$ cat src/rtl/riscv_ex_pipe_slice.sv
// Elastic EX-to-EX pipeline slice: DEPTH payload slots with valid/ready
// backpressure, bubble collapsing, synchronous flush, an occupancy count
// and NUM_FWD combinational forwarding lookups into the in-flight results.
module riscv_ex_pipe_slice #(
    parameter int XLEN    = 64,
    parameter int DEPTH   = 2,
    parameter int NUM_FWD = 2
) (
    input  logic                         clk,
    input  logic                         rst,
    input  logic                         flush,
    input  logic                         in_valid,
    output logic                         in_ready,
    input  logic [XLEN-1:0]              in_pc,
    input  logic [31:0]                  in_inst,
    input  logic [XLEN-1:0]              in_result,
    input  logic [XLEN-1:0]              in_rs2_data,
    input  logic [4:0]                   in_rd_addr,
    input  logic [2:0]                   in_funct3,
    input  logic                         in_wb_en,
    output logic                         out_valid,
    input  logic                         out_ready,
    output logic [XLEN-1:0]              out_pc,
    output logic [31:0]                  out_inst,
    output logic [XLEN-1:0]              out_result,
    output logic [XLEN-1:0]              out_rs2_data,
    output logic [4:0]                   out_rd_addr,
    output logic [2:0]                   out_funct3,
    output logic                         out_wb_en,
    output logic [$clog2(DEPTH+1)-1:0]   occupancy,
    input  logic [NUM_FWD*5-1:0]         fwd_rs_addr,
    output logic [NUM_FWD-1:0]           fwd_hit,
    output logic [NUM_FWD*XLEN-1:0]      fwd_data
);

    localparam int OCC_W = $clog2(DEPTH + 1);

    typedef struct packed {
        logic [XLEN-1:0] pc;
        logic [31:0]     inst;
        logic [XLEN-1:0] result;
        logic [XLEN-1:0] rs2_data;
        logic [4:0]      rd_addr;
        logic [2:0]      funct3;
        logic            wb_en;
    } payload_t;

    payload_t         slot_q   [DEPTH];
    payload_t         up_pl    [DEPTH];
    logic [DEPTH-1:0] valid_q;
    logic [DEPTH-1:0] up_valid;
    logic [DEPTH-1:0] advance;
    logic             accept;
    logic             emit;

    // Each slot sees its upstream neighbour (slot 0 sees the input port).
    // A slot advances when any slot between it and the exit is empty or the
    // exit is draining; written flat so there is no combinational chain.
    for (genvar i = 0; i < DEPTH; i++) begin : g_slot
        if (i == 0) begin : g_head
            assign up_valid[i] = in_valid;
            assign up_pl[i]    = '{pc: in_pc, inst: in_inst, result: in_result,
                                   rs2_data: in_rs2_data, rd_addr: in_rd_addr,
                                   funct3: in_funct3, wb_en: in_wb_en};
        end else begin : g_body
            assign up_valid[i] = valid_q[i-1];
            assign up_pl[i]    = slot_q[i-1];
        end
        if (i == DEPTH - 1) begin : g_exit
            assign advance[i] = out_ready | ~valid_q[i];
        end else begin : g_inner
            assign advance[i] = out_ready | ~(&valid_q[DEPTH-1:i+1]);
        end
    end

    assign in_ready     = advance[0];
    assign out_valid    = valid_q[DEPTH-1] & ~flush;
    assign accept       = in_valid & in_ready;
    assign emit         = out_valid & out_ready;

    assign out_pc       = slot_q[DEPTH-1].pc;
    assign out_inst     = slot_q[DEPTH-1].inst;
    assign out_result   = slot_q[DEPTH-1].result;
    assign out_rs2_data = slot_q[DEPTH-1].rs2_data;
    assign out_rd_addr  = slot_q[DEPTH-1].rd_addr;
    assign out_funct3   = slot_q[DEPTH-1].funct3;
    assign out_wb_en    = slot_q[DEPTH-1].wb_en;

    // Valid bits and occupancy: reset and flush both empty the slice;
    // otherwise advancing slots take their upstream valid bit.
    always_ff @(posedge clk) begin
        if (rst) begin
            valid_q   <= '0;
            occupancy <= '0;
        end else if (flush) begin
            valid_q   <= '0;
            occupancy <= '0;
        end else begin
            for (int i = 0; i < DEPTH; i++) begin
                if (advance[i]) begin
                    valid_q[i] <= up_valid[i];
                end
            end
            if (accept && !emit) begin
                occupancy <= occupancy + OCC_W'(1);
            end else if (emit && !accept) begin
                occupancy <= occupancy - OCC_W'(1);
            end
        end
    end

    // Payload registers are never reset; a slot loads only when it captures
    // a valid upstream entry, so stalled payloads stay stable.
    always_ff @(posedge clk) begin
        for (int i = 0; i < DEPTH; i++) begin
            if (advance[i] && up_valid[i]) begin
                slot_q[i] <= up_pl[i];
            end
        end
    end

    // Forwarding lookup: scan oldest to youngest so the youngest match wins;
    // x0 never hits and flush deliberately does not mask the lookup.
    always_comb begin
        fwd_hit  = '0;
        fwd_data = '0;
        for (int k = 0; k < NUM_FWD; k++) begin
            for (int i = DEPTH - 1; i >= 0; i--) begin
                if (valid_q[i] && slot_q[i].wb_en &&
                    (fwd_rs_addr[5*k +: 5] != 5'd0) &&
                    (slot_q[i].rd_addr == fwd_rs_addr[5*k +: 5])) begin
                    fwd_hit[k]              = 1'b1;
                    fwd_data[XLEN*k +: XLEN] = slot_q[i].result;
                end
            end
        end
    end

endmodule

$ cat config.mk
export PLATFORM = asap7
export DESIGN_NAME = riscv_ex_pipe_slice
export DESIGN_NICKNAME = d
export VERILOG_FILES = /design/src/rtl/riscv_ex_pipe_slice.sv
export SDC_FILE = /design/constraint.sdc
export NUM_CORES = 1
export LEC_CHECK = 0
export BUFFER_PORTS_ARGS = -buffer_cell BUFx2_ASAP7_75t_R
export CAP_MARGIN = 20
export CORE_ASPECT_RATIO = 2
export CORE_MARGIN = 1.5
export CORE_UTILIZATION = 55
export CORNER = BC
export CTS_CLUSTER_SIZE = 12
export DETAILED_ROUTE_END_ITERATION = 7
export GPL_TIMING_DRIVEN = 0
export PLACE_DENSITY = 0.81
export SKIP_CTS_REPAIR_TIMING = 1
export SLEW_MARGIN = 25
export SYNTH_ARGS = -nofsm -noshare
export SYNTH_HDL_FRONTEND = slang
export SYNTH_SLANG_ARGS = --single-unit
$ cat constraint.sdc
# times in ps, capacitances in fF
create_clock -name clk -period 210 [get_ports clk]
set_input_delay 31.5 -clock clk [delete_from_list [all_inputs] [get_ports clk]]
set_output_delay 31.5 -clock clk [all_outputs]
set_load 5 [all_outputs]
$ cat asap7_excerpts/config.mk
# Some lines of asap7/config.mk
# A value set with ?= is a default, which the design's own settings replace.
export DONT_USE_CELLS          = *x1p*_ASAP7* *xp*_ASAP7*
export DONT_USE_CELLS          += SDF* ICG*
export PLACE_DENSITY ?= 0.60
export MIN_ROUTING_LAYER       ?= M2
export MIN_CLK_ROUTING_LAYER   ?= M4
export MAX_ROUTING_LAYER       ?= M7
$ cat asap7_excerpts/tech.lef
# Some lines of asap7/lef/asap7_tech_1x_201209.lef
LAYER M1
  TYPE ROUTING ;
  DIRECTION VERTICAL ;
  PITCH 0.036 ;
  WIDTH 0.018 ;
END M1
LAYER M2
  TYPE ROUTING ;
  DIRECTION HORIZONTAL ;
  WIDTH 0.018 ;
  PITCH 0.045 0.036 ;
END M2
LAYER M3
  TYPE ROUTING ;
  DIRECTION VERTICAL ;
  PITCH 0.036 ;
  WIDTH 0.018 ;
END M3
LAYER M4
  TYPE ROUTING ;
  DIRECTION HORIZONTAL ;
  PITCH 0.048 ;
  WIDTH 0.024 ;
END M4
LAYER M5
  TYPE ROUTING ;
  DIRECTION VERTICAL ;
  PITCH 0.048 ;
  WIDTH 0.024 ;
END M5
LAYER M6
  TYPE ROUTING ;
  DIRECTION HORIZONTAL ;
  PITCH 0.064 ;
  WIDTH 0.032 ;
END M6
LAYER M7
  TYPE ROUTING ;
  DIRECTION VERTICAL ;
  PITCH 0.064 ;
  WIDTH 0.032 ;
  TYPE ROUTING ;
  DIRECTION VERTICAL ;
END M7
# Some lines of asap7/lef/asap7sc7p5t_28_R_1x_220121a.lef
SITE asap7sc7p5t
  CLASS CORE ;
  SIZE 0.054 BY 0.270 ;
END asap7sc7p5t
$ cat asap7_excerpts/setRC.tcl
# Some lines of asap7/setRC.tcl
# kohm/um and fF/um, for estimates until the routed wires are extracted.
set_layer_rc -layer M2 -resistance 4.62311E-02 -capacitance 1.84542E-01
set_layer_rc -layer M3 -resistance 3.63251E-02 -capacitance 1.53955E-01
set_layer_rc -layer M4 -resistance 2.03083E-02 -capacitance 1.89434E-01
set_layer_rc -layer M5 -resistance 1.93005E-02 -capacitance 1.71593E-01
set_layer_rc -layer M6 -resistance 1.18619E-02 -capacitance 1.76146E-01
set_layer_rc -layer M7 -resistance 1.25311E-02 -capacitance 1.47030E-01
set_wire_rc -signal -resistance 3.23151E-02 -capacitance 1.73323E-01
set_wire_rc -clock -resistance 5.13971E-02 -capacitance 1.44549E-01
$ cat asap7_excerpts/cells.lib
/* Parts of the Liberty data used for synthesis and timing (excerpt, values as in the source).
   Cells: for some kinds of gate, the type with the most total area after synthesis of the first
   run. Some cells of the worst setup path after synthesis of the first run are included. Some of
   that path's arcs have their delay table, in full. Further tables are examples, with their first
   few index points only. Units and nominal conditions, the same in each file, are given once. Other
   cells, attributes and tables are omitted. */
/* asap7/lib/NLDM/asap7sc7p5t_AO_RVT_FF_nldm_211120.lib.gz */
library (asap7sc7p5t_AO_RVT_FF_nldm_211120) {
  delay_model : table_lookup;
  capacitive_load_unit (1,ff);
  leakage_power_unit : "1pW";
  time_unit : "1ps";
  voltage_unit : "1V";
  nom_temperature : 0;
  nom_voltage : 0.77;
  operating_conditions (PVT_0P77V_0C) {
    process : 1;
    temperature : 0;
    voltage : 0.77;
  }
  power_lut_template (power_template_7x7_x1) {
    variable_1 : input_transition_time;
    variable_2 : total_output_net_capacitance;
  }
  cell (AO21x1_ASAP7_75t_R) {
    area : 0.08748;
    leakage_power () {
      value : 82.0151;
    }
    pin (Y) {
      direction : output;
      function : "(A1 * A2) + (B)";
      max_capacitance : 46.08;
      internal_power () {
        related_pin : "B";
        when : "(!A1 * !A2)";
        rise_power (power_template_7x7_x1) {
          index_1 ("5, 10");
          index_2 ("0.72, 1.44");
          values ( \
            "0.124563, 0.130423", \
            "0.118582, 0.123404" \
          );
        }
      }
    }
    pin (A1) {
      direction : input;
      capacitance : 0.620008;
      rise_capacitance : 0.620008;
      fall_capacitance : 0.611597;
    }
    pin (A2) {
      direction : input;
      capacitance : 0.634173;
      rise_capacitance : 0.634173;
      fall_capacitance : 0.634001;
    }
    pin (B) {
      direction : input;
      capacitance : 0.634463;
      rise_capacitance : 0.626818;
      fall_capacitance : 0.634463;
    }
  }
}
/* asap7/lib/NLDM/asap7sc7p5t_INVBUF_RVT_FF_nldm_220122.lib.gz */
library (asap7sc7p5t_INVBUF_RVT_FF_nldm_211120) {
  lu_table_template (delay_template_7x7_x1) {
    variable_1 : input_net_transition;
    variable_2 : total_output_net_capacitance;
  }
  cell (BUFx2_ASAP7_75t_R) {
    area : 0.0729;
    leakage_power () {
      value : 86.9786;
    }
    pin (Y) {
      direction : output;
      function : "A";
      max_capacitance : 92.16;
    }
    pin (A) {
      direction : input;
      capacitance : 0.577042;
      rise_capacitance : 0.577042;
      fall_capacitance : 0.576706;
    }
  }
  cell (BUFx4f_ASAP7_75t_R) {
    area : 0.11664;
    pin (Y) {
      direction : output;
      function : "A";
      max_capacitance : 184.32;
      timing () {
        related_pin : "A";
        timing_sense : positive_unate;
        timing_type : combinational;
        cell_rise (delay_template_7x7_x1) {
          index_1 ("5, 10, 20, 40, 80, 160, 320");
          index_2 ("2.88, 5.76, 11.52, 23.04, 46.08, 92.16, 184.32");
          values ( \
            "12.3425, 14.6753, 18.7598, 26.5801, 41.9685, 72.6494, 133.942", \
            "13.8758, 16.171, 20.2855, 28.1012, 43.4944, 74.1824, 135.469", \
            "16.5135, 18.815, 22.9114, 30.6994, 46.1162, 76.8044, 138.095", \
            "20.0382, 22.4149, 26.6022, 34.4183, 49.7349, 80.5234, 141.855", \
            "24.6329, 27.1057, 31.3138, 39.1636, 54.6129, 85.3131, 146.661", \
            "30.3348, 32.9988, 37.4095, 45.1597, 60.6023, 91.2461, 152.452", \
            "36.7901, 39.8875, 44.6606, 52.694, 67.7352, 98.6292, 159.502" \
          );
        }
      }
    }
    pin (A) {
      direction : input;
      capacitance : 1.08995;
      rise_capacitance : 1.08995;
      fall_capacitance : 1.08939;
    }
  }
}
/* asap7/lib/NLDM/asap7sc7p5t_SIMPLE_RVT_FF_nldm_211120.lib.gz */
library (asap7sc7p5t_SIMPLE_RVT_FF_nldm_250407) {
  lu_table_template (delay_template_7x7) {
    variable_1 : input_net_transition;
    variable_2 : total_output_net_capacitance;
  }
  cell (AND3x1_ASAP7_75t_R) {
    area : 0.08748;
    pin (Y) {
      direction : output;
      function : "(A * B * C)";
      max_capacitance : 46.08;
      timing () {
        related_pin : "C";
        timing_sense : positive_unate;
        timing_type : combinational;
        cell_rise (delay_template_7x7) {
          index_1 ("5, 10, 20, 40, 80, 160, 320");
          index_2 ("0.72, 1.44, 2.88, 5.76, 11.52, 23.04, 46.08");
          values ( \
            "17.1344, 19.7394, 24.1915, 32.1907, 47.435, 77.6336, 137.918", \
            "17.804, 20.4043, 24.8589, 32.8505, 48.1122, 78.3154, 138.603", \
            "19.0026, 21.6116, 26.0782, 34.0846, 49.3432, 79.5548, 139.834", \
            "20.7297, 23.4116, 27.9541, 36.0842, 51.4143, 81.6178, 141.896", \
            "23.4045, 26.1564, 30.7353, 38.9204, 54.353, 84.6764, 144.965", \
            "27.0181, 29.9648, 34.7576, 43.1155, 58.604, 88.9535, 149.403", \
            "31.4445, 34.7351, 39.9432, 48.6956, 64.5387, 95.1238, 155.654" \
          );
        }
      }
    }
    pin (A) {
      direction : input;
      capacitance : 0.653322;
      rise_capacitance : 0.652422;
      fall_capacitance : 0.653322;
    }
    pin (B) {
      direction : input;
      capacitance : 0.612447;
      rise_capacitance : 0.612447;
      fall_capacitance : 0.601276;
    }
    pin (C) {
      direction : input;
      capacitance : 0.645417;
      rise_capacitance : 0.645417;
      fall_capacitance : 0.633478;
    }
  }
}
/* asap7/lib/NLDM/asap7sc7p5t_SEQ_RVT_FF_nldm_220123.lib */
library (asap7sc7p5t_SEQ_RVT_FF_nldm_220123) {
  power_lut_template (passive_power_template_7x1) {
    variable_1 : input_transition_time;
  }
  cell (DFFHQNx1_ASAP7_75t_R) {
    area : 0.2916;
    leakage_power () {
      value : 150.698;
    }
    pin (QN) {
      direction : output;
      function : "IQN";
      max_capacitance : 46.08;
    }
    pin (CLK) {
      direction : input;
      capacitance : 0.52201;
      rise_capacitance : 0.517449;
      fall_capacitance : 0.52201;
      internal_power () {
        when : "(!D * !QN)";
        fall_power (passive_power_template_7x1) {
          index_1 ("5, 10, 20");
          values ( \
            "0.729938, 0.724046, 0.718802" \
          );
        }
      }
    }
    pin (D) {
      direction : input;
      capacitance : 0.62135;
      rise_capacitance : 0.62135;
      fall_capacitance : 0.619256;
    }
    ff (IQN,IQNN) {
      clocked_on : "CLK";
      next_state : "!D";
    }
  }
}
# After elaboration in Yosys (flattened, before gate mapping)
# Memories as Yosys holds them, arrays and structs flattened.
# Index checks and enable logic that the tools add are counted.
[word_totals]
latchBits = 0
mem_count = 1
out_inout_bits = 367
romBits = 0
inputBits = 248
elab_cells = 49
ff_bits = 4
ramBits = 466
[op_classes]
addsub = 2
n_mul = 0
muxes = 14
n_shift = 0
order_cmp = 0
n_reduce_logical = 20
n_bitwise = 6
eq_ne = 4
div = 0
[memory_table]
columns = ["memory", "depth", "word_bits", "read_ports", "rd_clocked_by_memory_dff", "write_ports", "line_no", "rtl"]
rows = [
  ["slot_q", 2, 233, 2, 0, 2, "48", "payload_t slot_q [DEPTH];"],
]
[ops]
columns = ["op", "n"]
rows = [
  ["64-bit 2-to-1 mux", 4],
  ["5-bit == test", 4],
  ["1-bit logical AND", 14],
  ["5-bit nonzero test", 2],
  ["1-bit 2-to-1 mux", 8],
  ["2-bit 2-to-1 mux", 2],
  ["1-bit bitwise AND", 3],
  ["2-bit by 1-bit adder with 2-bit output (second input constant)", 1],
  ["1-bit logical NOT", 2],
  ["1-bit inverter", 2],
  ["2-bit nonzero test", 1],
  ["2-bit OR reduction", 1],
  ["2-bit by 1-bit subtractor with 2-bit output (second input constant)", 1],
  ["1-bit OR", 1],
]

# Longest topological paths before layout
# Gate-level depths: netlist of the first run.
[logic_depth]
ltp_word = 7
ltp_mapped = 9
depth_no_buf = 5

# Least setup slack after synthesis of the first run
# Ideal clock, no wire load.
[synth_timing]
path_kind = "register to output"
from = "mem slot_q[0][6] (netlist bit)"
to = "out fwd_data[14]"
path_buffers = 2
path_slack_ps = -5.6
required_time_ps = 178.5
t_arrival_ps = 184.1
stages_incl_launch_ff = 7
path_cell_list = "DFFHQNx1 -> XOR2x2 -> AND5x2 -> BUFx4f -> BUFx3 -> AND3x1 -> AO21x1"
[synth_lines]
columns = ["element", "line_no", "rtl"]
rows = [
  ["start, declared", "48", ""],
  ["end, declared", "33", "output logic [NUM_FWD*XLEN-1:0] fwd_data"],
]

# The excerpt's cells in the synthesized netlist of the first run
[synth_cells_by_type]
columns = ["cell_type", "n", "area_um2"]
rows = [
  ["DFFHQNx1", 470, 137.052],
  ["AO21x1", 358, 31.318],
  ["BUFx2", 335, 24.422],
  ["AND3x1", 260, 22.745],
  ["BUFx4f", 1, 0.117],
  ["types not in the excerpt (21)", 1133, 95.834],
  ["all cells", 2557, 311.487],
]

# Worst setup path after synthesis of the first run, arc by arc
# Ideal clock, no wire load.
[synth_launch]
path_kind = "register to output"
launch_clk_at_ps = 0.0
[synth_arcs]
columns = ["cell_type", "arc", "edges", "input_slew_ps", "load_fF", "arc_delay_ps"]
rows = [
  ["DFFHQNx1", "CLK -> QN", "rise -> rise", 0.0, 3.97, 44.4],
  ["XOR2x2", "A -> Y", "rise -> rise", 32.0, 1.03, 29.1],
  ["AND5x2", "E -> Y", "rise -> rise", 8.1, 2.75, 31.6],
  ["BUFx4f", "A -> Y", "rise -> rise", 16.0, 6.69, 18.4],
  ["BUFx3", "A -> Y", "rise -> rise", 13.3, 6.45, 19.2],
  ["AND3x1", "C -> Y", "rise -> rise", 16.1, 0.63, 18.2],
  ["AO21x1", "B -> Y", "rise -> rise", 8.8, 5.00, 23.1],
]
[synth_path_end]
t_arrival_ps = 184.1
required_time_ps = 178.5
path_slack_ps = -5.6

==> flow_metrics.env, run 1 <==
export IMPL_drt_iter0_markers=401
export IMPL_layout_cells_non_filler=4179
export IMPL_grt_max_degree=13
export IMPL_wl_per_cell_um=2.446
export IMPL_worst_slew_pin_slew_ps=55.57
export IMPL_syn_num_nets=2805
export IMPL_dp_hpwl_mm=6.750
export IMPL_viasPerCell=6.872
export IMPL_multi_input_area_sq_um=128.5
export IMPL_die_w_um=19.83
export IMPL_portBuffers=614
export IMPL_violations="hold timing, setup timing"
export IMPL_ys_seq_area_frac=0.4400
export IMPL_track_usage=0.1325
export IMPL_grt_overflow_total=0
export IMPL_area_delta_synth_final_pct=40.37
export IMPL_drtAntennaViolNets=0
export IMPL_start_kind="flip-flop"
export IMPL_m4_length_mm=1.796
export IMPL_synth_area_sq_um=311.5
export IMPL_h_tree_depth=2
export IMPL_slew_violations=0
export IMPL_vdd_drop_max_mv=12.04
export IMPL_cp_data_arrival_time_ps=279
export IMPL_yosysWarnings=1
export IMPL_clk_latency_ps=77
export IMPL_report_final_setup_viol=130
export IMPL_drcViolationCount=0
export IMPL_ys_types=26
export IMPL_leakage_nw=282.7
export IMPL_first_pass_iters=4
export IMPL_ys_ff_latch=470
export IMPL_final_period_utilization=1.477
export IMPL_drive_above_1_share=0.5530
export IMPL_num_antenna_cells=0
export IMPL_die_area_sq_um=726.7
export IMPL_syn_inst=2557
export IMPL_finalCriticalPeriod_ps=310.2
export IMPL_layout_commonest_cell="BUFx2"
export IMPL_vias=28719
export IMPL_wl_m2_mm=3.017
export IMPL_nets=4177
export IMPL_cp_required_ps=179
export IMPL_cp_end_kind="output port"
export IMPL_root_buffer="BUFx8"
export IMPL_io_pins=615
export IMPL_tritoncts="done"
export IMPL_wl_m3_mm=5.043
export IMPL_cts_buffers=45
export IMPL_synth_area_per_cell_sq_um=0.1218
export IMPL_worst_path_max_delay_cell="DFFHQNx2"
export IMPL_die_h_um=36.65
export IMPL_holdWs_ps=-1.561
export IMPL_relSlewSlack=0.8264
export IMPL_clock_skew_ps=10.23
export IMPL_fmax_ghz=3.223
export IMPL_rsz0062_at_grt="true"
export IMPL_slowest_delay_ps=48
export IMPL_powerDensity_mw_per_mm2=25600
export IMPL_fillCellCount=2114
export IMPL_hold_viol=6
export IMPL_routabilityCongestion=0.5936
export IMPL_grt_pass1_vias=22561
export IMPL_power_total_mw=11.19
export IMPL_fin_util=0.7776
export IMPL_min_delay_path_class="input port to flip-flop"
export IMPL_rows=124
export IMPL_cts_buffer_depth=3
export IMPL_layout_common_cells="BUFx2, DFFHQNx1, INVx1"
export IMPL_drv_cap=0
export IMPL_crit_chain="XOR2x2 > AND5x2 > BUFx6f > BUFx6f > AND3x1 > AO21x2 > BUFx2"
export IMPL_worstPathMaxFanout=10
export IMPL_crit_top_cell="BUFx6f"
export IMPL_worstSetupPathType="flip-flop to output port"
export IMPL_finalWirelength_mm=10.22
export IMPL_seq_area_sq_um=137.1
export IMPL_clock_sinks=470
export IMPL_fin_ws_ps=-100.2
export IMPL_start_util=0.5540
export IMPL_clkTransAtPathRegs_ps=10
export IMPL_status="complete, but fails checks"
export IMPL_core_area_sq_um=562.3
export IMPL_placedCellCount=3419
export IMPL_grt_pass1_wl_mm=12.33
## worst paths after layout
path	startpoint	slack, ps	end	cells after the start
min	in_inst[17]	-2	slot_q[0][154]$_DFFE_PP_	4
max	slot_q[0][4]$_DFFE_PP_	-100	fwd_data[91]	7
min reg2reg	slot_q[0][184]$_DFFE_PP_	41	slot_q[0][417]$_DFFE_PP_	2
max reg2reg	valid_q[1]$_SDFFE_PP0P_	0.8	slot_q[0][433]$_DFFE_PP_	8
## metal layers
| layer | part of all wire | vias up | global-route usage |
|---|---|---|---|
| M1 | - | 10657 | - |
| M2 | 0.30 | 14834 | 0.2699 |
| M3 | 0.49 | 2886 | 0.2654 |
| M4 | 0.18 | 332 | 0.07998 |
| M5 | 0.035 | 6 | 0.03393 |
| M6 | 0.00020 | 4 | 0 |
| M7 | 0.00039 | - | 0 |
## logic make-up after synthesis
group | count (synthesis) | share of synthesized area
buf+inv | 713 | 0.1530
simple gates | 752 | 0.2139
xor+xnor | 20 | 0.01030
compound gates | 602 | 0.1828
flops | 470 | 0.4400
## synth_stat cells, drive strengths merged
cell,instances,share of area
AO21,358,0.10
NOR2,238,0.067
AND2,6,0.0019
BUF,411,0.11
AO22,1,0.00042
XOR2,20,0.010
OA21,235,0.077
OAI21,1,0.00037
AO31,5,0.0037
OR5,2,0.00075
NAND2,175,0.049
OA211,1,0.00037
AND4,3,0.00098
AND3,260,0.073
AOI21,1,0.00037
DFFHQN,470,0.44
AND5,3,0.0028
OR3,65,0.018
INV,302,0.043
## flip-flops by register name, indices dropped and copies added (netlist names)
name / flops
slot_q: 466
occupancy: 2
valid_q: 2
## where the power goes
group	internal (mW)	total (mW)	switching, mW	leakage (nW)
clock	1.92	3.31	1.38	14.7
combinational	1.64	3.46	1.82	197
sequential	4.14	4.42	0.281	71.1
total	7.71	11.2	3.49	283
## through the flow
stage | setup slack [ps] | setup TNS [ps] | instance area, sq um
CTS | -121.0 | -14574 | 380.2
floorplan | -4.158 | -8.576 | 313.2
global placement | -39.50 | -4097 | 365.2
finish | -100.2 | -12276 | 437.2
global route | -108.5 | -13401 | 437.2
detailed placement | -39.55 | -4128 | 365.2
## critical path, delay by kind of cell (launching register included)
kind / cells / cell delay (ps)
xor gates and xnor gates: 1 / 28
buffers and inverters: 3 / 57
and+or+nand+nor: 2 / 51
AOI/OAI and AO/OA: 1 / 13
DFF: 1 / 48
## cell type report
cell class,instances,area share
Multi-Input combinational cell,1374,0.2939
Sequential cell,470,0.3136
Tap cell,248,0.01654
Clock buffer,46,0.03208
Inverter,302,0.03028
Buffer,411,0.08373
Clock inverter,3,0.002201
Timing Repair Buffer,1325,0.2277
Power figures use the tool's default switching activity.
==> run 2, diff against run 1 <==
Settings changed: TNS_END_PERCENT set to 1.
==> run 2 against run 1 <==
The run still ends with hold timing, setup timing unresolved. Clock power hardly changed. Cell area is 0.62% lower. Die area stayed put. Clock skew is 0.93 ps lower. Combinational power hardly changed. Via count is 1.7% lower. Fmax hardly changed. Largest cell class unchanged. Non-clock buffer count is 3 lower. Final cell count hardly changed. First-iteration DRC count is 5.0% lower.
==> flow_metrics.env, run 2 (synthesized netlist as in run 1, its figures left out) <==
export IMPL_tritoncts="done"
export IMPL_dp_hpwl_mm=6.785
export IMPL_start_util=0.5540
export IMPL_clock_skew_ps=9.302
export IMPL_report_final_setup_viol=130
export IMPL_cts_buffers=45
export IMPL_io_pins=615
export IMPL_cp_required_ps=179
export IMPL_grt_pass1_wl_mm=12.32
export IMPL_place_area_sq_um=364.2
export IMPL_drcViolationCount=0
export IMPL_vdd_drop_max_mv=10.66
export IMPL_root_buffer="BUFx8"
export IMPL_power_total_mw=11.16
export IMPL_routabilityCongestion=0.6012
export IMPL_fin_tns_setup_ps=-12179
export IMPL_hold_viol=6
export IMPL_final_period_utilization=1.478
export IMPL_num_antenna_cells=0
export IMPL_cts_buffer_depth=3
export IMPL_final_cell_area_sq_um=434.5
export IMPL_drt_iter0_markers=381
export IMPL_leakage_nw=278.3
export IMPL_fin_ws_ps=-100.4
export IMPL_wl_m2_mm=3.015
export IMPL_seq_power_share=0.396
export IMPL_cp_data_arrival_time_ps=279
export IMPL_vias=28231
export IMPL_worst_slew_pin_slew_ps=50.77
export IMPL_first_pass_iters=4
export IMPL_grt_pass1_vias=22688
export IMPL_layout_commonest_cell="BUFx2"
export IMPL_clkTransAtPathRegs_ps=9
export IMPL_die_h_um=36.65
export IMPL_drive_above_1_share=0.5374
export IMPL_area_delta_synth_final_pct=39.50
export IMPL_placedCellCount=3419
export IMPL_relSlewSlack=0.8413
export IMPL_top_regs="slot_q x466, occupancy x2, valid_q x2"
export IMPL_grt_overflow_total=0
export IMPL_p_sw_frac=0.3095
export IMPL_wl_per_cell_um=2.404
export IMPL_worstSetupPathType="flip-flop to output port"
export IMPL_slew_violations=0
export IMPL_fmax_ghz=3.222
export IMPL_core_area_sq_um=562.3
export IMPL_drtAntennaViolNets=0
export IMPL_top_register="slot_q"
export IMPL_powerDensity_mw_per_mm2=25690
export IMPL_h_tree_depth=2
export IMPL_wl_m3_mm=5.096
export IMPL_nets=4174
export IMPL_pwr_share_comb=0.309
export IMPL_worstPathMaxFanout=10
export IMPL_switchingPower_mw=3.456
export IMPL_drv_cap=0
export IMPL_grt_max_degree=13
export IMPL_clock_power_share=0.295
export IMPL_p_int_mw=7.709
export IMPL_track_usage=0.1331
export IMPL_rows=124
export IMPL_portBuffers=614
export IMPL_die_w_um=19.83
export IMPL_m4_length_mm=1.655
export IMPL_holdWs_ps=-0.6073
export IMPL_violations="hold timing, setup timing"
export IMPL_min_delay_path_class="input port to flip-flop"
export IMPL_rsz0062_at_grt="true"
export IMPL_clk_latency_ps=75
export IMPL_start_kind="flip-flop"
export IMPL_finalCriticalPeriod_ps=310.4
export IMPL_finalWirelength_mm=10.04
export IMPL_clock_sinks=470
export IMPL_layout_cells_non_filler=4176
export IMPL_largest_register_ffs=466
export IMPL_layout_common_cells="BUFx2, DFFHQNx1, AO21x1"
export IMPL_die_area_sq_um=726.7
export IMPL_viasPerCell=6.760
export IMPL_cp_end_kind="output port"
export IMPL_status="complete, but fails checks"
[run 2: changes by cell type in the layout (fill, tap and decap cells not counted), sizes merged]
cell | before | now
BUF | 1782 | 1779
[run 2: cell type report]
| class | count | area (sq um) |
|---|---|---|
| flip-flops and latches | 470 | 137.1 |
| clock buffers | 46 | 14.03 |
| inverters | 302 | 13.24 |
| multi-input cells | 1374 | 127.6 |
| repair buffers | 1322 | 97.74 |
| plain buffers | 411 | 36.58 |
| fillers | 2167 | 127.7 |
| well taps | 248 | 7.232 |
| clock inverters | 3 | 0.9623 |
[run 2: worst paths after layout]
path         depth (start not counted)  slack, ps                startpoint                       end
max                                  7       -100    slot_q[0][6]$_DFFE_PP_              fwd_data[94]
min                                  4       -0.6              in_result[4]   slot_q[0][77]$_DFFE_PP_
max reg2reg                          8          1   valid_q[1]$_SDFFE_PP0P_  slot_q[0][423]$_DFFE_PP_
min reg2reg                          2         41  slot_q[0][153]$_DFFE_PP_  slot_q[0][386]$_DFFE_PP_
[run 2: metrics by stage]
step / setup slack [ps] / utilization
2_1_floorplan: -4.158 / -
3_3_place_gp: -38.77 / 0.6477
3_5_place_dp: -40.79 / 0.6477
4_1_cts: -122.3 / 0.6744
5_1_grt: -107.0 / 0.7728
6_report: -100.4 / 0.7728
[run 2: routing by layer]
metal  GRT usage  up-vias  share of wire
M7             0        -              0
M6             0        0              0
M5       0.03388        2          0.027
M4       0.07712      278           0.16
M3        0.2723     2561           0.51
M2        0.2678    14739           0.30
M1             -    10651              -
[run 2: worst max-delay path: stages, from the launching register on]
cell,delay [ps]
DFFHQNx2,48
XOR2x2,28
AND5x2,33
BUFx6f,19
BUFx12f,16
AND3x1,20
AO31x2,19
BUFx3,17
[run 2: power groups by stage]
stage                     registers [mW]  clock network [mW]  logic [mW]
after CTS                           4.40                3.28        3.04
final                               4.42                3.29        3.45
after detailed placement            4.48                   0        3.02
after global placement              4.47                   0        3.00
after floorplan                     4.45                   0        2.29
after global routing                4.44                3.39        3.55
==> run 3, diff against run 2 <==
--- a/config.mk
+++ b/config.mk
@@ -6,4 +6,5 @@
 export NUM_CORES = 1
 export LEC_CHECK = 0
+export ABC_AREA = 1
 export BUFFER_PORTS_ARGS = -buffer_cell BUFx2_ASAP7_75t_R
 export CAP_MARGIN = 20
==> constraint.sdc (replaced) <==
# times in ps, capacitances in fF
create_clock -name clk -period 210 [get_ports clk]
set_input_delay 31.5 -clock clk [delete_from_list [all_inputs] [get_ports clk]]
set_output_delay 31.5 -clock clk [all_outputs]
set_load 2 [all_outputs]
==> run 3 against run 2 <==
The flow finishes with violations (setup timing). Core utilization down 2.6 points. Hold slack improved by 4.3 ps. Clock skew fell by 1.7 ps. Final cell count decreased by 1.6%. Area after synthesis grew 1.7%. Non-clock buffer count fell by 182. Combinational power decreased by 19%. Count of clock-buffer cells in the layout unchanged. Sequential share of layout area grew 0.55 points. Largest power group unchanged.
==> flow_metrics.env, run 3 <==
export IMPL_core_area_sq_um=572.3
export IMPL_die_w_um=19.97
export IMPL_fmax_ghz=3.152
export IMPL_wl_per_cell_um=2.363
export IMPL_relSlewSlack=0.8193
export IMPL_async_flop_share=0
export IMPL_start_util=0.5536
export IMPL_seq_power_share=0.422
export IMPL_yosysWarnings=1
export IMPL_hold_start="in_rs2_data[37]"
export IMPL_leakage_nw=266.3
export IMPL_grt_pass1_vias=22626
export IMPL_cts_buffers=45
export IMPL_synthTopCellsByArea="DFFHQNx1, AO21x1, BUFx2"
export IMPL_top_register="slot_q"
export IMPL_finalWirelength_mm=9.709
export IMPL_synth_compound_area_frac=0.1842
export IMPL_power_total_mw=10.53
export IMPL_die_h_um=36.94
export IMPL_timing_rr_start="valid_q[1]$_SDFFE_PP0P_"
export IMPL_min_delay_path_class="input port to flip-flop"
export IMPL_critPathCapture="fwd_data[59]"
export IMPL_viasPerCell=6.600
export IMPL_crit_start="slot_q[0][8]$_DFFE_PP_"
export IMPL_hold_depth=5
export IMPL_layout_commonest_cell="BUFx2"
export IMPL_drtAntennaViolNets=0
export IMPL_rows=125
export IMPL_slew_violations=0
export IMPL_crit_chain="NAND2x2 > NAND2x1 > NOR2x1 > NAND2x2 > NOR2x2 > BUFx3 > NOR2x2 > BUFx6f > BUFx12f > AOI21x1 > BUFx3"
export IMPL_fin_util=0.7465
export IMPL_root_buffer="BUFx8"
export IMPL_r2r_end="slot_q[0][221]$_DFFE_PP_"
export IMPL_report_final_setup_viol=136
export IMPL_h_tree_depth=2
export IMPL_worstPathMaxFanout=10
export IMPL_drcViolationCount=0
export IMPL_portBuffers=613
export IMPL_clock_skew_ps=7.628
export IMPL_nets=4104
export IMPL_pwr_share_comb=0.267
export IMPL_drive_above_1_share=0.4419
export IMPL_worst_path_max_delay_cell="DFFHQNx2"
export IMPL_die_area_sq_um=737.7
export IMPL_powerDensity_mw_per_mm2=24660
export IMPL_tritoncts="done"
export IMPL_routabilityCongestion=0.5959
export IMPL_worstSetupPathType="flip-flop to output port"
export IMPL_p_sw_frac=0.2874
export IMPL_cp_data_arrival_time_ps=286
export IMPL_hold_viol=0
export IMPL_final_period_utilization=1.511
export IMPL_grt_max_degree=13
export IMPL_p_int_mw=7.506
export IMPL_synth_comb_area_leader="simple AND/OR/NAND/NOR gates"
export IMPL_worst_slew_pin_slew_ps=57.81
export IMPL_synth_xor_area_frac=0.01072
export IMPL_r2r_cells=8
export IMPL_grt_overflow_total=0
export IMPL_largest_register_ffs=466
export IMPL_switchingPower_mw=3.027
export IMPL_slowest_delay_ps=53
export IMPL_fin_ws_ps=-107.2
export IMPL_drt_iter0_markers=442
export IMPL_top_regs="slot_q x466, occupancy x2, valid_q x2"
export IMPL_ys_seq_area_frac=0.4326
export IMPL_clkTransAtPathRegs_ps=11
export IMPL_cts_buffer_depth=3
export IMPL_r2r_slack_ps=-7
export IMPL_violations="setup timing"
export IMPL_vdd_drop_max_mv=10.14
export IMPL_synth_main_ff_cell="DFFHQNx1"
export IMPL_synth_area_sq_um=316.8
export IMPL_syn_num_nets=2901
export IMPL_first_pass_iters=4
export IMPL_drv_cap=0
export IMPL_netlist_area_leader_share=0.4326
export IMPL_io_pins=615
export IMPL_status="complete, but fails checks"
export IMPL_place_ws_ps=-49.01
export IMPL_vias=27112
export IMPL_synthAdderAreaFrac=0
export IMPL_synth_commonest_cells="DFFHQNx1, INVx1, AO21x1, BUFx2, NOR2x1"
export IMPL_finalCriticalPeriod_ps=317.2
export IMPL_area_delta_synth_final_pct=34.86
export IMPL_clock_power_share=0.311
export IMPL_clock_sinks=470
export IMPL_clk_latency_ps=73
export IMPL_synth_area_per_cell_sq_um=0.1194
export IMPL_cp_end_kind="output port"
export IMPL_grt_pass1_wl_mm=12.53
export IMPL_num_antenna_cells=0
export IMPL_rsz0062_at_grt="true"
export IMPL_track_usage=0.1337
export IMPL_layout_common_cells="BUFx2, DFFHQNx1, INVx1"
export IMPL_cp_required_ps=179
export IMPL_start_kind="flip-flop"
export IMPL_yosys_area_share_simple=0.2157
export IMPL_yosysTopAreaCell="DFFHQNx1"
export IMPL_ys_types=25
export IMPL_syn_inst=2653
export IMPL_synth_most_common_cell="DFFHQNx1"
export IMPL_ys_ff_latch=470
export IMPL_dp_hpwl_mm=6.968
## run 3: cell types whose count changed after synthesis, moves of 15 or more
cell and delta:
AND3x1 -63, AO21x1 +74, AOI21x1 +36, BUFx2 +36
BUFx3 -27, BUFx6f -17, INVx1 +139, NAND2x1 -16
NAND2x2 +15, NAND3x1 +68, NOR2x1 +24, OA21x2 -197
OAI21x1 +100, OR3x1 -65
## run 3: final cells by class
cell class	instances	area, sq um
timing repair buffer	1155	85.37
sequential	470	137.2
inverter	443	19.44
clock buffer	46	14.03
tap	250	7.290
clock inverter	3	0.9623
buffer	396	32.13
multi-input combinational	1345	130.8
fill	2371	145.1
## run 3: power by group through the flow
stage / combinational (mW) / sequential, mW / clock, mW
final: 2.81 / 4.45 / 3.27
after global routing: 2.91 / 4.47 / 3.38
after CTS: 2.52 / 4.44 / 3.28
after detailed placement: 2.51 / 4.51 / 0
after global placement: 2.48 / 4.50 / 0
after floorplan: 1.84 / 4.48 / 0
## run 3: layer usage
metal | vias up | global-route usage | wire length, um
M1 | 10408 | - | -
M2 | 14114 | 0.2641 | 2955
M3 | 2233 | 0.2818 | 4918
M4 | 355 | 0.06994 | 1424
M5 | 2 | 0.03475 | 411
M6 | 0 | 0 | 0
M7 | - | 0 | 0
## run 3: worst min-delay path by stage
| stage | end | slack, ps |
|---|---|---|
| floorplan | slot_q[0][196]$_DFFE_PP_ | 35 |
| global placement | slot_q[0][304]$_DFFE_PP_ | 44 |
| detailed placement | slot_q[0][305]$_DFFE_PP_ | 45 |
| CTS | slot_q[0][226]$_DFFE_PP_ | -35 |
| global route | slot_q[0][46]$_DFFE_PP_ | -0.4 |
| finish | slot_q[0][46]$_DFFE_PP_ | 4 |
## run 3: worst max-delay path: cells and delay by family, from the launching register on
kind / cells / cell delay (ps)
AND/OR/NAND/NOR: 6 / 69
AO/OA/AOI/OAI: 1 / 14
buffers and inverters: 4 / 65
flip-flops: 1 / 53
## run 3: metrics by stage
step	setup TNS, ps	hold slack, ps	instance area, sq um	std cells
floorplan	-114.8	35.08	316.8	2653
global placement	-5731	44.45	368.8	3516
global route	-14140	-0.4225	427.2	4108
CTS	-16771	-35.33	383.8	3565
detailed placement	-6088	44.58	368.8	3516
finish	-12662	3.696	427.2	4108
## run 3: kinds of logic after synthesis
family | after synthesis
flops | 470
simple gates | 711
xor+xnor | 21
buf+inv | 839
compound gates | 612
